**config.mk**
```make
export PLATFORM = ihp-sg13g2
export DESIGN_NAME = traffic_seg_scan
export DESIGN_NICKNAME = d
export VERILOG_FILES = /design/src/rtl/traffic_pkg.sv /design/src/rtl/traffic_seg_scan_bin2bcd.sv /design/src/rtl/traffic_seg_scan.sv
export SDC_FILE = /design/constraint.sdc
export NUM_CORES = 1
export LEC_CHECK = 0
export BUFFER_PORTS_ARGS = -buffer_cell sg13g2_buf_4
export CAP_MARGIN = 20
export CORE_ASPECT_RATIO = 1.2
export CORE_MARGIN = 24
export CORE_UTILIZATION = 29
export DETAILED_ROUTE_END_ITERATION = 16
export GPL_ROUTABILITY_DRIVEN = 0
export HOLD_SLACK_MARGIN = 0.12
export SLEW_MARGIN = 0
export SYNTH_ARGS = -nofsm -noshare
export SYNTH_HDL_FRONTEND = slang
export SYNTH_HIERARCHICAL = 1
export SYNTH_SLANG_ARGS = --single-unit
```
**constraint.sdc**
```tcl
create_clock -name clk_fst -period 2.7 [get_ports clk_fst]
set_input_delay 0.135 -clock clk_fst [delete_from_list [all_inputs] [get_ports clk_fst]]
set_output_delay 0.135 -clock clk_fst [all_outputs]
set_load 0.02 [all_outputs]
```
**src/rtl/traffic_pkg.sv**
```systemverilog
// Shared constants, types and segment helpers for the traffic countdown display.
package traffic_pkg;

  // Segment patterns, bit order {g,f,e,d,c,b,a}, active-high
  localparam logic [6:0] SEG_0     = 7'h3F;
  localparam logic [6:0] SEG_1     = 7'h06;
  localparam logic [6:0] SEG_2     = 7'h5B;
  localparam logic [6:0] SEG_3     = 7'h4F;
  localparam logic [6:0] SEG_4     = 7'h66;
  localparam logic [6:0] SEG_5     = 7'h6D;
  localparam logic [6:0] SEG_6     = 7'h7D;
  localparam logic [6:0] SEG_7     = 7'h07;
  localparam logic [6:0] SEG_8     = 7'h7F;
  localparam logic [6:0] SEG_9     = 7'h6F;
  localparam logic [6:0] SEG_DASH  = 7'h40;
  localparam logic [6:0] SEG_BLANK = 7'h00;

  // Digit slot assignment on the 4-digit display
  localparam logic [1:0] DIG_G1_UNITS = 2'd0;
  localparam logic [1:0] DIG_G1_TENS  = 2'd1;
  localparam logic [1:0] DIG_G2_UNITS = 2'd2;
  localparam logic [1:0] DIG_G2_TENS  = 2'd3;

  // Number of shift/add-3 iterations for an 8-bit input
  localparam int BCD_ITERS = 8;

  // Converted value of one light: hundreds, tens, units
  typedef struct packed {
    logic [1:0] h;
    logic [3:0] t;
    logic [3:0] u;
  } bcd_val_t;

  // Conversion sequencer: g1 first, then g2
  typedef enum logic [1:0] {
    SEQ_IDLE  = 2'd0,
    SEQ_CONV1 = 2'd1,
    SEQ_CONV2 = 2'd2
  } seq_state_t;

  // One decimal digit to its segment pattern; non-decimal codes go dark
  function automatic logic [6:0] bcd_to_seg(input logic [3:0] d);
    logic [6:0] s;
    case (d)
      4'd0:    s = SEG_0;
      4'd1:    s = SEG_1;
      4'd2:    s = SEG_2;
      4'd3:    s = SEG_3;
      4'd4:    s = SEG_4;
      4'd5:    s = SEG_5;
      4'd6:    s = SEG_6;
      4'd7:    s = SEG_7;
      4'd8:    s = SEG_8;
      4'd9:    s = SEG_9;
      default: s = SEG_BLANK;
    endcase
    return s;
  endfunction

  // Pattern for one digit of a light: dashes when >= 100, leading tens zero blanked
  function automatic logic [6:0] light_seg(input bcd_val_t v, input logic tens_sel);
    logic [6:0] s;
    if (v.h != 2'd0) begin
      s = SEG_DASH;
    end else if (tens_sel) begin
      s = (v.t == 4'd0) ? SEG_BLANK : bcd_to_seg(v.t);
    end else begin
      s = bcd_to_seg(v.u);
    end
    return s;
  endfunction

endpackage

```
**src/rtl/traffic_seg_scan_bin2bcd.sv**
```systemverilog
// Sequential 8-bit binary to BCD converter (double dabble, one bit per cycle).
// The shift register latches the operand on start, so it doubles as the operand snapshot.
module bin2bcd_seq
  import traffic_pkg::*;
(
  input  logic       clk_fst,
  input  logic       rst,
  input  logic [7:0] bin,
  input  logic       start,
  output logic [1:0] bcd_h,
  output logic [3:0] bcd_t,
  output logic [3:0] bcd_u,
  output logic       busy,
  output logic       done
);

  // {hundreds[17:16], tens[15:12], units[11:8], binary[7:0]}
  logic [17:0] sr_reg;
  logic [17:0] sr_next;
  logic [2:0]  iter_reg;
  logic        busy_reg;
  logic        done_reg;
  logic [17:0] adj;

  // One iteration: add 3 to any BCD nibble >= 5, then shift left
  always_comb begin
    adj = sr_reg;
    if (adj[11:8] >= 4'd5) begin
      adj[11:8] = adj[11:8] + 4'd3;
    end
    if (adj[15:12] >= 4'd5) begin
      adj[15:12] = adj[15:12] + 4'd3;
    end
    sr_next = {adj[16:0], 1'b0};
  end

  // Iteration control; done pulses the cycle after the final iteration
  always_ff @(posedge clk_fst or negedge rst) begin
    if (!rst) begin
      sr_reg   <= '0;
      iter_reg <= '0;
      busy_reg <= 1'b0;
      done_reg <= 1'b0;
    end else begin
      done_reg <= 1'b0;
      if (busy_reg) begin
        sr_reg   <= sr_next;
        iter_reg <= iter_reg + 3'd1;
        if (iter_reg == 3'(BCD_ITERS - 1)) begin
          busy_reg <= 1'b0;
          done_reg <= 1'b1;
        end
      end else if (start) begin
        sr_reg   <= {10'd0, bin};
        iter_reg <= '0;
        busy_reg <= 1'b1;
      end
    end
  end

  assign bcd_h = sr_reg[17:16];
  assign bcd_t = sr_reg[15:12];
  assign bcd_u = sr_reg[11:8];
  assign busy  = busy_reg;
  assign done  = done_reg;

endmodule

```
**src/rtl/traffic_seg_scan.sv**
```systemverilog
// 4-digit multiplexed 7-segment display of the two green countdowns.
// Values are sampled once per frame, converted to BCD in the background and
// shown from the following frame on; each digit slot starts with a dark guard time.
module traffic_seg_scan
  import traffic_pkg::*;
#(
  parameter int SCAN_DIV = 1000,
  parameter int GUARD    = 2
) (
  input  logic       clk_fst,
  input  logic       rst,
  input  logic [7:0] g1_cnt,
  input  logic [7:0] g2_cnt,
  input  logic       blank,
  output logic [6:0] seg,
  output logic [3:0] an,
  output logic       frame_tick
);

  logic [15:0] div_cnt_reg;
  logic [1:0]  digit_reg;
  logic        frame_start;

  logic [7:0]  snap2_reg;
  seq_state_t  state_reg, state_next;

  logic        conv_start;
  logic [7:0]  conv_bin;
  logic        conv_busy;
  logic        conv_done;
  bcd_val_t    conv_bcd;
  logic        pend1_load;
  logic        pend2_load;

  bcd_val_t    pend1_reg, pend2_reg;
  bcd_val_t    comm1_reg, comm2_reg;

  logic [6:0]  seg_next;
  logic [3:0]  an_next;
  logic [6:0]  seg_reg;
  logic [3:0]  an_reg;
  logic        frame_tick_reg;

  assign frame_start = (digit_reg == DIG_G1_UNITS) && (div_cnt_reg == 16'd0);

  // Slot divider and digit index
  always_ff @(posedge clk_fst or negedge rst) begin
    if (!rst) begin
      div_cnt_reg <= '0;
      digit_reg   <= '0;
    end else if (div_cnt_reg == 16'(SCAN_DIV - 1)) begin
      div_cnt_reg <= '0;
      digit_reg   <= digit_reg + 2'd1;
    end else begin
      div_cnt_reg <= div_cnt_reg + 16'd1;
    end
  end

  // g2 is held for the second conversion; g1 is latched inside the converter
  always_ff @(posedge clk_fst or negedge rst) begin
    if (!rst) begin
      snap2_reg <= '0;
    end else if (frame_start) begin
      snap2_reg <= g2_cnt;
    end
  end

  bin2bcd_seq u_bin2bcd (
    .clk_fst (clk_fst),
    .rst     (rst),
    .bin     (conv_bin),
    .start   (conv_start),
    .bcd_h   (conv_bcd.h),
    .bcd_t   (conv_bcd.t),
    .bcd_u   (conv_bcd.u),
    .busy    (conv_busy),
    .done    (conv_done)
  );

  // Sequencer state register
  always_ff @(posedge clk_fst or negedge rst) begin
    if (!rst) begin
      state_reg <= SEQ_IDLE;
    end else begin
      state_reg <= state_next;
    end
  end

  // Sequencer: g1 starts at frame start, g2 starts on the cycle g1 completes
  always_comb begin
    state_next = state_reg;
    conv_start = 1'b0;
    conv_bin   = snap2_reg;
    pend1_load = 1'b0;
    pend2_load = 1'b0;
    case (state_reg)
      SEQ_IDLE: begin
        if (frame_start && !conv_busy) begin
          conv_start = 1'b1;
          conv_bin   = g1_cnt;
          state_next = SEQ_CONV1;
        end
      end
      SEQ_CONV1: begin
        if (conv_done) begin
          pend1_load = 1'b1;
          conv_start = 1'b1;
          conv_bin   = snap2_reg;
          state_next = SEQ_CONV2;
        end
      end
      SEQ_CONV2: begin
        if (conv_done) begin
          pend2_load = 1'b1;
          state_next = SEQ_IDLE;
        end
      end
      default: state_next = SEQ_IDLE;
    endcase
  end

  // Pending results fill during a frame; committed pair changes only at frame start
  always_ff @(posedge clk_fst or negedge rst) begin
    if (!rst) begin
      pend1_reg <= '0;
      pend2_reg <= '0;
      comm1_reg <= '0;
      comm2_reg <= '0;
    end else begin
      if (pend1_load) begin
        pend1_reg <= conv_bcd;
      end
      if (pend2_load) begin
        pend2_reg <= conv_bcd;
      end
      if (frame_start) begin
        comm1_reg <= pend1_reg;
        comm2_reg <= pend2_reg;
      end
    end
  end

  // Next segment pattern and anode enable for the current slot
  always_comb begin
    seg_next = SEG_BLANK;
    an_next  = 4'b1111;
    case (digit_reg)
      DIG_G1_UNITS: seg_next = light_seg(comm1_reg, 1'b0);
      DIG_G1_TENS:  seg_next = light_seg(comm1_reg, 1'b1);
      DIG_G2_UNITS: seg_next = light_seg(comm2_reg, 1'b0);
      DIG_G2_TENS:  seg_next = light_seg(comm2_reg, 1'b1);
      default:      seg_next = SEG_BLANK;
    endcase
    if (!blank && (div_cnt_reg >= 16'(GUARD))) begin
      an_next = ~(4'b0001 << digit_reg);
    end
  end

  // Registered display outputs
  always_ff @(posedge clk_fst or negedge rst) begin
    if (!rst) begin
      seg_reg        <= SEG_BLANK;
      an_reg         <= 4'b1111;
      frame_tick_reg <= 1'b0;
    end else begin
      seg_reg        <= seg_next;
      an_reg         <= an_next;
      frame_tick_reg <= frame_start;
    end
  end

  assign seg        = seg_reg;
  assign an         = an_reg;
  assign frame_tick = frame_tick_reg;

endmodule

```
Yosys cells after proc, flatten, opt, wreduce, memory -nomap -nowiden

Memory sizes are Yosys's and may differ from the RTL's.
Index checks and enable logic that the tools add are counted.
W data, S select, Z words.

Add/subtract/negate cells: 5
$lt $le $gt $ge: 3
Eq/ne operators: 10
Shift operators: 1
Muxes and demuxes: 31
Bitwise gates (word level): 1
Reduce and logical (&&, ||, !) cells: 14

Operators with widths:

| operator                | number |
|---|---|
| $mux W7                 | 6 |
| $mux W18                | 2 |
| $pmux W7 S4             | 1 |
| $add A16 B1 Y16 const B | 1 |
| $eq A16 B10 Y1 const B  | 1 |
| $ge A16 B2 Y1 const B   | 1 |
| $logic_not A16 Y1       | 1 |
| $mux W16                | 1 |
| $mux W8                 | 2 |
| $mux W4                 | 3 |
| $mux W1                 | 9 |
| $add A4 B2 Y4 const B   | 2 |
| $ge A4 B3 Y1 const B    | 2 |
| $logic_not A4 Y1        | 2 |
| $eq A2 B2 Y1 const B    | 3 |
| $mux W2                 | 3 |
| $mux W3                 | 2 |
| $pmux W2 S3             | 1 |
| $reduce_bool A2 Y1      | 3 |
| $eq A2 B1 Y1 const B    | 2 |
| $logic_not A2 Y1        | 2 |
| $ne A2 B1 Y1 const B    | 2 |
| $not A4 Y4              | 1 |
| $shl A1 B2 Y4 const A   | 1 |
| other kinds (8)         | 11 |

Flip-flop bits (word level): 103
Bits in read-only memories: 448
Input port bits: 19
Word-level logic and storage cells: 92
Memories: 4

Memories:

| name             | words | bits a word | rd ports | clocked after memory_dff | write ports | line              | source |
|---|---|---|---|---|---|---|---|
| (name not given) | 16    | 7           | 1        | 0                        | 0           | traffic_pkg.sv:44 | `case (d)` |
| (name not given) | 16    | 7           | 1        | 0                        | 0           | traffic_pkg.sv:44 |  |
| (name not given) | 16    | 7           | 1        | 0                        | 0           | traffic_pkg.sv:44 |  |
| (name not given) | 16    | 7           | 1        | 0                        | 0           | traffic_pkg.sv:44 |  |

Longest topological paths before layout

Word-level depth: 7
Gate-level depth with buffers: 10
Mapped depth without buffers: 8

Hierarchy

Netlist, hierarchy kept.

Modules (own cells, without submodules):

| module           | instances | cells each | area each (µm²) | seq. area each (µm²) |
|---|---|---|---|---|
| traffic_seg_scan | 1         | 364        | 7068.6          | 3919.1 |
| bin2bcd_seq      | 1         | 125        | 2179.1          | 1126.7 |

Worst setup path after synthesis

No wires, ideal clock.

Path type: reg-to-reg
Start point: register div_cnt_reg[13]
End point: register u_bin2bcd.sr_reg[1]
Library setup time: 0.127 ns
Data arrival time: 1.347 ns
Slack: 1.226 ns
Cell stages (with the launch flop): 11
Path buffers: 2
Cells stage by stage: dfrbpq_1 -> nor4_2 -> nand4_1 -> nand3b_1 -> nor4_1 -> buf_2 -> nand2b_1 -> buf_4 -> and2_1 -> a21oi_1 -> o21ai_1

Elaborated cells between the ends (all ways): 10
Those cells by class: mux (6); reduce/logical (4)

RTL lines:

| element                      | line                           | source |
|---|---|---|
| start, declared              | traffic_seg_scan.sv:20         | `logic [15:0] div_cnt_reg;` |
| start signal, assigned       | traffic_seg_scan.sv:55         | `div_cnt_reg <= div_cnt_reg + 16'd1;` |
| $logic_not A16 Y1            | traffic_seg_scan.sv:44         | `assign frame_start = (digit_reg == DIG_G1_UNITS) && (div_cnt_reg == 16'd0);` |
| $logic_and A1 B1 Y1          | traffic_seg_scan.sv:44         |  |
| $logic_and A1 B1 Y1          | traffic_seg_scan.sv:98         | `if (frame_start && !conv_busy) begin` |
| $mux W1                      | traffic_seg_scan.sv:98         |  |
| $pmux W1 S2                  | traffic_seg_scan.sv:96         | `case (state_reg)` |
| net conv_start               | traffic_seg_scan.sv:27         | `logic conv_start;` |
| $reduce_bool A2 Y1 (no line) | -                              |  |
| end signal, assigned         | traffic_seg_scan_bin2bcd.sv:47 | `sr_reg <= sr_next;` |
| end signal, assigned         | traffic_seg_scan_bin2bcd.sv:54 | `sr_reg <= {10'd0, bin};` |
| end, declared                | traffic_seg_scan_bin2bcd.sv:18 | `logic [17:0] sr_reg;` |

The timed path passes the listed nets, and every way through them passes these cells. The select of a mux whose other input is x is not followed.
A chain may end at the register's enable or synchronous reset.

Worst setup path after layout

Start point: register div_cnt_reg[11]
End point: register u_bin2bcd.sr_reg[5]

Cells in the longest elaborated chain, start to end: 7
Elaborated cells between the ends (all ways): 10
Those cells by class: mux (6); reduce/logical (4)

Ends and longest elaborated chain:

| element             | line                           | source |
|---|---|---|
| $logic_not A16 Y1   | traffic_seg_scan.sv:44         |  |
| $logic_and A1 B1 Y1 | traffic_seg_scan.sv:44         |  |
| $logic_and A1 B1 Y1 | traffic_seg_scan.sv:98         |  |
| $mux W8             | traffic_seg_scan.sv:98         |  |
| $mux W8             | -                              |  |
| net conv_bin[5]     | traffic_seg_scan.sv:28         | `logic [7:0] conv_bin;` |
| $mux W18            | traffic_seg_scan_bin2bcd.sv:53 | `end else if (start) begin` |
| $mux W18            | traffic_seg_scan_bin2bcd.sv:46 | `if (busy_reg) begin` |

The timed path passes the listed nets, and every way through them passes these cells. The select of a mux whose other input is x is not followed.

==> impl_metrics.yaml <==
status:
  outcome: "finished with violations"
  violations: "max-fanout violations"
timing:
  setup_viol: 0
  timing.final.ws_setup_ns: 0.782
  final_hold_viol_count: 0
  fmax_mhz: 521
  tightestPinTransition_ns: 0.333
  drv_fanout: 1
  slew_viol_final: 0
  skew_ns: 0.00781
  fin_crit_sh_pct: 71.0
  fin_tns_setup_ns: 0
  grt_setup_unrepaired: "false"
  max_slew_margin_pct: 86.7
  fin_crit_ns: 1.92
  fin_hold_ws_ns: 0.202
detailed_routing:
  wl_mm: 14.5
  viasPerCell: 6.39
  drc: 0
  detail_route.iter0.violations: 219
  drt-pass1-iter-count: 4
  wl_per_cell_um: 25.3
  final_antenna_net_count: 0
  vias: 3657
global_route:
  grt_pass1_vias: 3709
  grt.total_usage_pct: 3.91
  use_metal2_pct: 10.3
  busiest_layer: "Metal2"
  metal4_usage_pct: 0.311
  grt_antenna_before_repair: 0
  grt_max_degree: 17
  grt-ovfl-total: 0
  grt_pass1_wl_mm: 23.4
  metal3_usage_pct: 5.62
power_and_ir_drop:
  ir_drop_mv: 5.62
  p_per_area_mw_per_mm2: 349
  p_leak_uw: 1.36
yosys:
  syn_area_sq_mm: 0.00925
  yosys-top-cells-area: "dfrbpq_1 (55%), mux2_1 (12%), o21ai_1 (4.6%), nand2_1 (2.9%), xnor2_1 (2.5%)"
  syn_nets: 508
  yosys_most_used_dff: "dfrbpq_1"
  ys_ff_latch: 103
  yosysSeqAreaShare_pct: 54.6
  synth_cells: 489
  yosysTopAreaCellShare_pct: 54.6
  synthTopCellsByCount: "dfrbpq_1 (103), mux2_1 (60), o21ai_1 (47)"
  synth_largest_area_cell: "dfrbpq_1"
  synth.most_common_cell: "dfrbpq_1"
  synth_cell_type_count: 31
  yosysWarningCount: 4
  avgSynthCellArea_sq_um: 18.9
floorplanning:
  taps: 0
  pin_count: 31
  die_h_um: 244
  die-area_sq_mm: 0.0514
  start_util_pct: 29.5
  core_sq_mm: 0.0314
  die_w_um: 211
  rows: 51
clock_network:
  cts_tree: "done"
  clk_path_buf_depth: 2
  path_clk_slew_ns: 0.03
  cts.sinks: 103
  cts_made_buffers: 17
  h-tree-depth: 4
  cts-root-buf: "buf_8"
  cts_setup_buffers: 0
  insertion_delay_ns: 0.30
layout:
  final_util_pct: 34.0
  regArea_sq_mm: 0.00505
  largest_reg_flops: 18
  final_cells: 572
  num_antenna_cells: 0
  final_nets: 584
  multi_input_area_sq_mm: 0.00376
  drive_above_1_share_pct: 8.92
  nFillCells: 1981
  synthToLayoutAreaGrowth_pct: 15.3
run:
  max_cap_violations: 0
placement:
  placed_cells: 535
  port_buffers: 30
  dp_hpwl_mm: 11.3
  place_ws_ns: 0.810
setup_path:
  worst-endpoint-arrival_ns: 2.09
  required_ns: 2.87
  worstSetupEndpointType: "flop"
  start_kind: "flop"
  crit_fanout: 8
  worstSetupPathType: "flop to flop"
min_path:
  hp-class: "primary input to flop"
[through the flow]
stage	cell area, sq um	total power (uW)
after floorplan	9250	2320
after CTS	10700	3750
after detailed placement	9690	2400
after global routing	10700	3840
after global placement	9690	2390
final	10700	3720
[cell type report]
cell class / instances / area share (%)
Clock buffer: 17 / 7.03
Clock inverter: 9 / 0.459
Inverter: 22 / 1.26
Multi-Input combinational cell: 337 / 35.3
Sequential cell: 103 / 47.3
Timing Repair Buffer: 84 / 8.69
[power by group]
| part | switching, uW | internal (uW) |
|---|---|---|
| combinational | 63.4 | 97.3 |
| sequential | 58.8 | 2170 |
| clock | 435 | 896 |
| total | 557 | 3160 |
[path summary, 6_finish.rpt]
| check | startpoint | to | slack (ns) | cells past startpoint |
|---|---|---|---|---|
| worst max-delay path | div_cnt_reg[11]$_DFF_PN0_ | u_bin2bcd/sr_reg[5]$_DFFE_PN0P_ | 0.78 | 9 |
| worst min-delay path | g1_cnt[3] | u_bin2bcd/sr_reg[3]$_DFFE_PN0P_ | 0.20 | 5 |
| worst max register to register | div_cnt_reg[11]$_DFF_PN0_ | u_bin2bcd/sr_reg[5]$_DFFE_PN0P_ | 0.78 | 9 |
| worst min register to register | u_bin2bcd/sr_reg[5]$_DFFE_PN0P_ | u_bin2bcd/sr_reg[6]$_DFFE_PN0P_ | 0.29 | 2 |
| max in group asynchronous | rst | snap2_reg[7]$_DFFE_PN0P_ | 1.50 | 5 |
| min in group asynchronous | rst | div_cnt_reg[1]$_DFF_PN0_ | 0.42 | 2 |
[routing by layer]
| metal | part of all wire [%] | wire [um] |
|---|---|---|
| Metal5 | 0 | 0 |
| Metal4 | 5.0 | 717 |
| Metal3 | 40 | 5730 |
| Metal2 | 55 | 8030 |
[repair_timing]
item	in CTS	in global routing
hold buffers	11	0
hold endpoints to repair	17	0
resized for setup	0	0
[kinds of logic after synthesis]
family                    count (synthesis)  synth area share [%]
xor gates and xnor gates                 22                  3.45
DFF                                     103                  54.6
AOI/OAI and AO/OA                        91                  9.57
buffers and inverters                    49                  4.79
muxes                                    60                  11.8
and+or+nand+nor                         164                  15.9
[cell usage in the layout (no fill, tap or decap), types with 8 or more instances in the layout]
| cell type | netlist | final |
|---|---|---|
| buf_16 | 1 | 16 |
| nand4_1 | 15 | 15 |
| nor2_1 | 29 | 29 |
| nand2b_1 | 20 | 20 |
| dlygate4sd3_1 | 0 | 11 |
| o21ai_1 | 47 | 47 |
| nor2b_1 | 12 | 12 |
| a22oi_1 | 8 | 8 |
| and2_1 | 8 | 8 |
| inv_1 | 20 | 29 |
| mux2_1 | 60 | 60 |
| buf_1 | 18 | 43 |
| buf_4 | 3 | 30 |
| nand3_1 | 12 | 12 |
| a21oi_1 | 25 | 25 |
| nand2_1 | 37 | 37 |
| a21o_1 | 8 | 8 |
| xnor2_1 | 16 | 16 |
| dfrbpq_1 | 103 | 103 |
| or2_1 | 10 | 10 |
[worst max-delay path, cell delays in order, from the launching register on]
cell      delay [ns]
dfrbpq_1        0.22
nor4_2          0.16
nand4_1         0.17
nand3b_1        0.27
nor4_1          0.25
buf_1           0.28
mux2_1          0.21
and2_1          0.07
a21oi_1         0.08
o21ai_1         0.07
(Power assumes the default switching activity.)
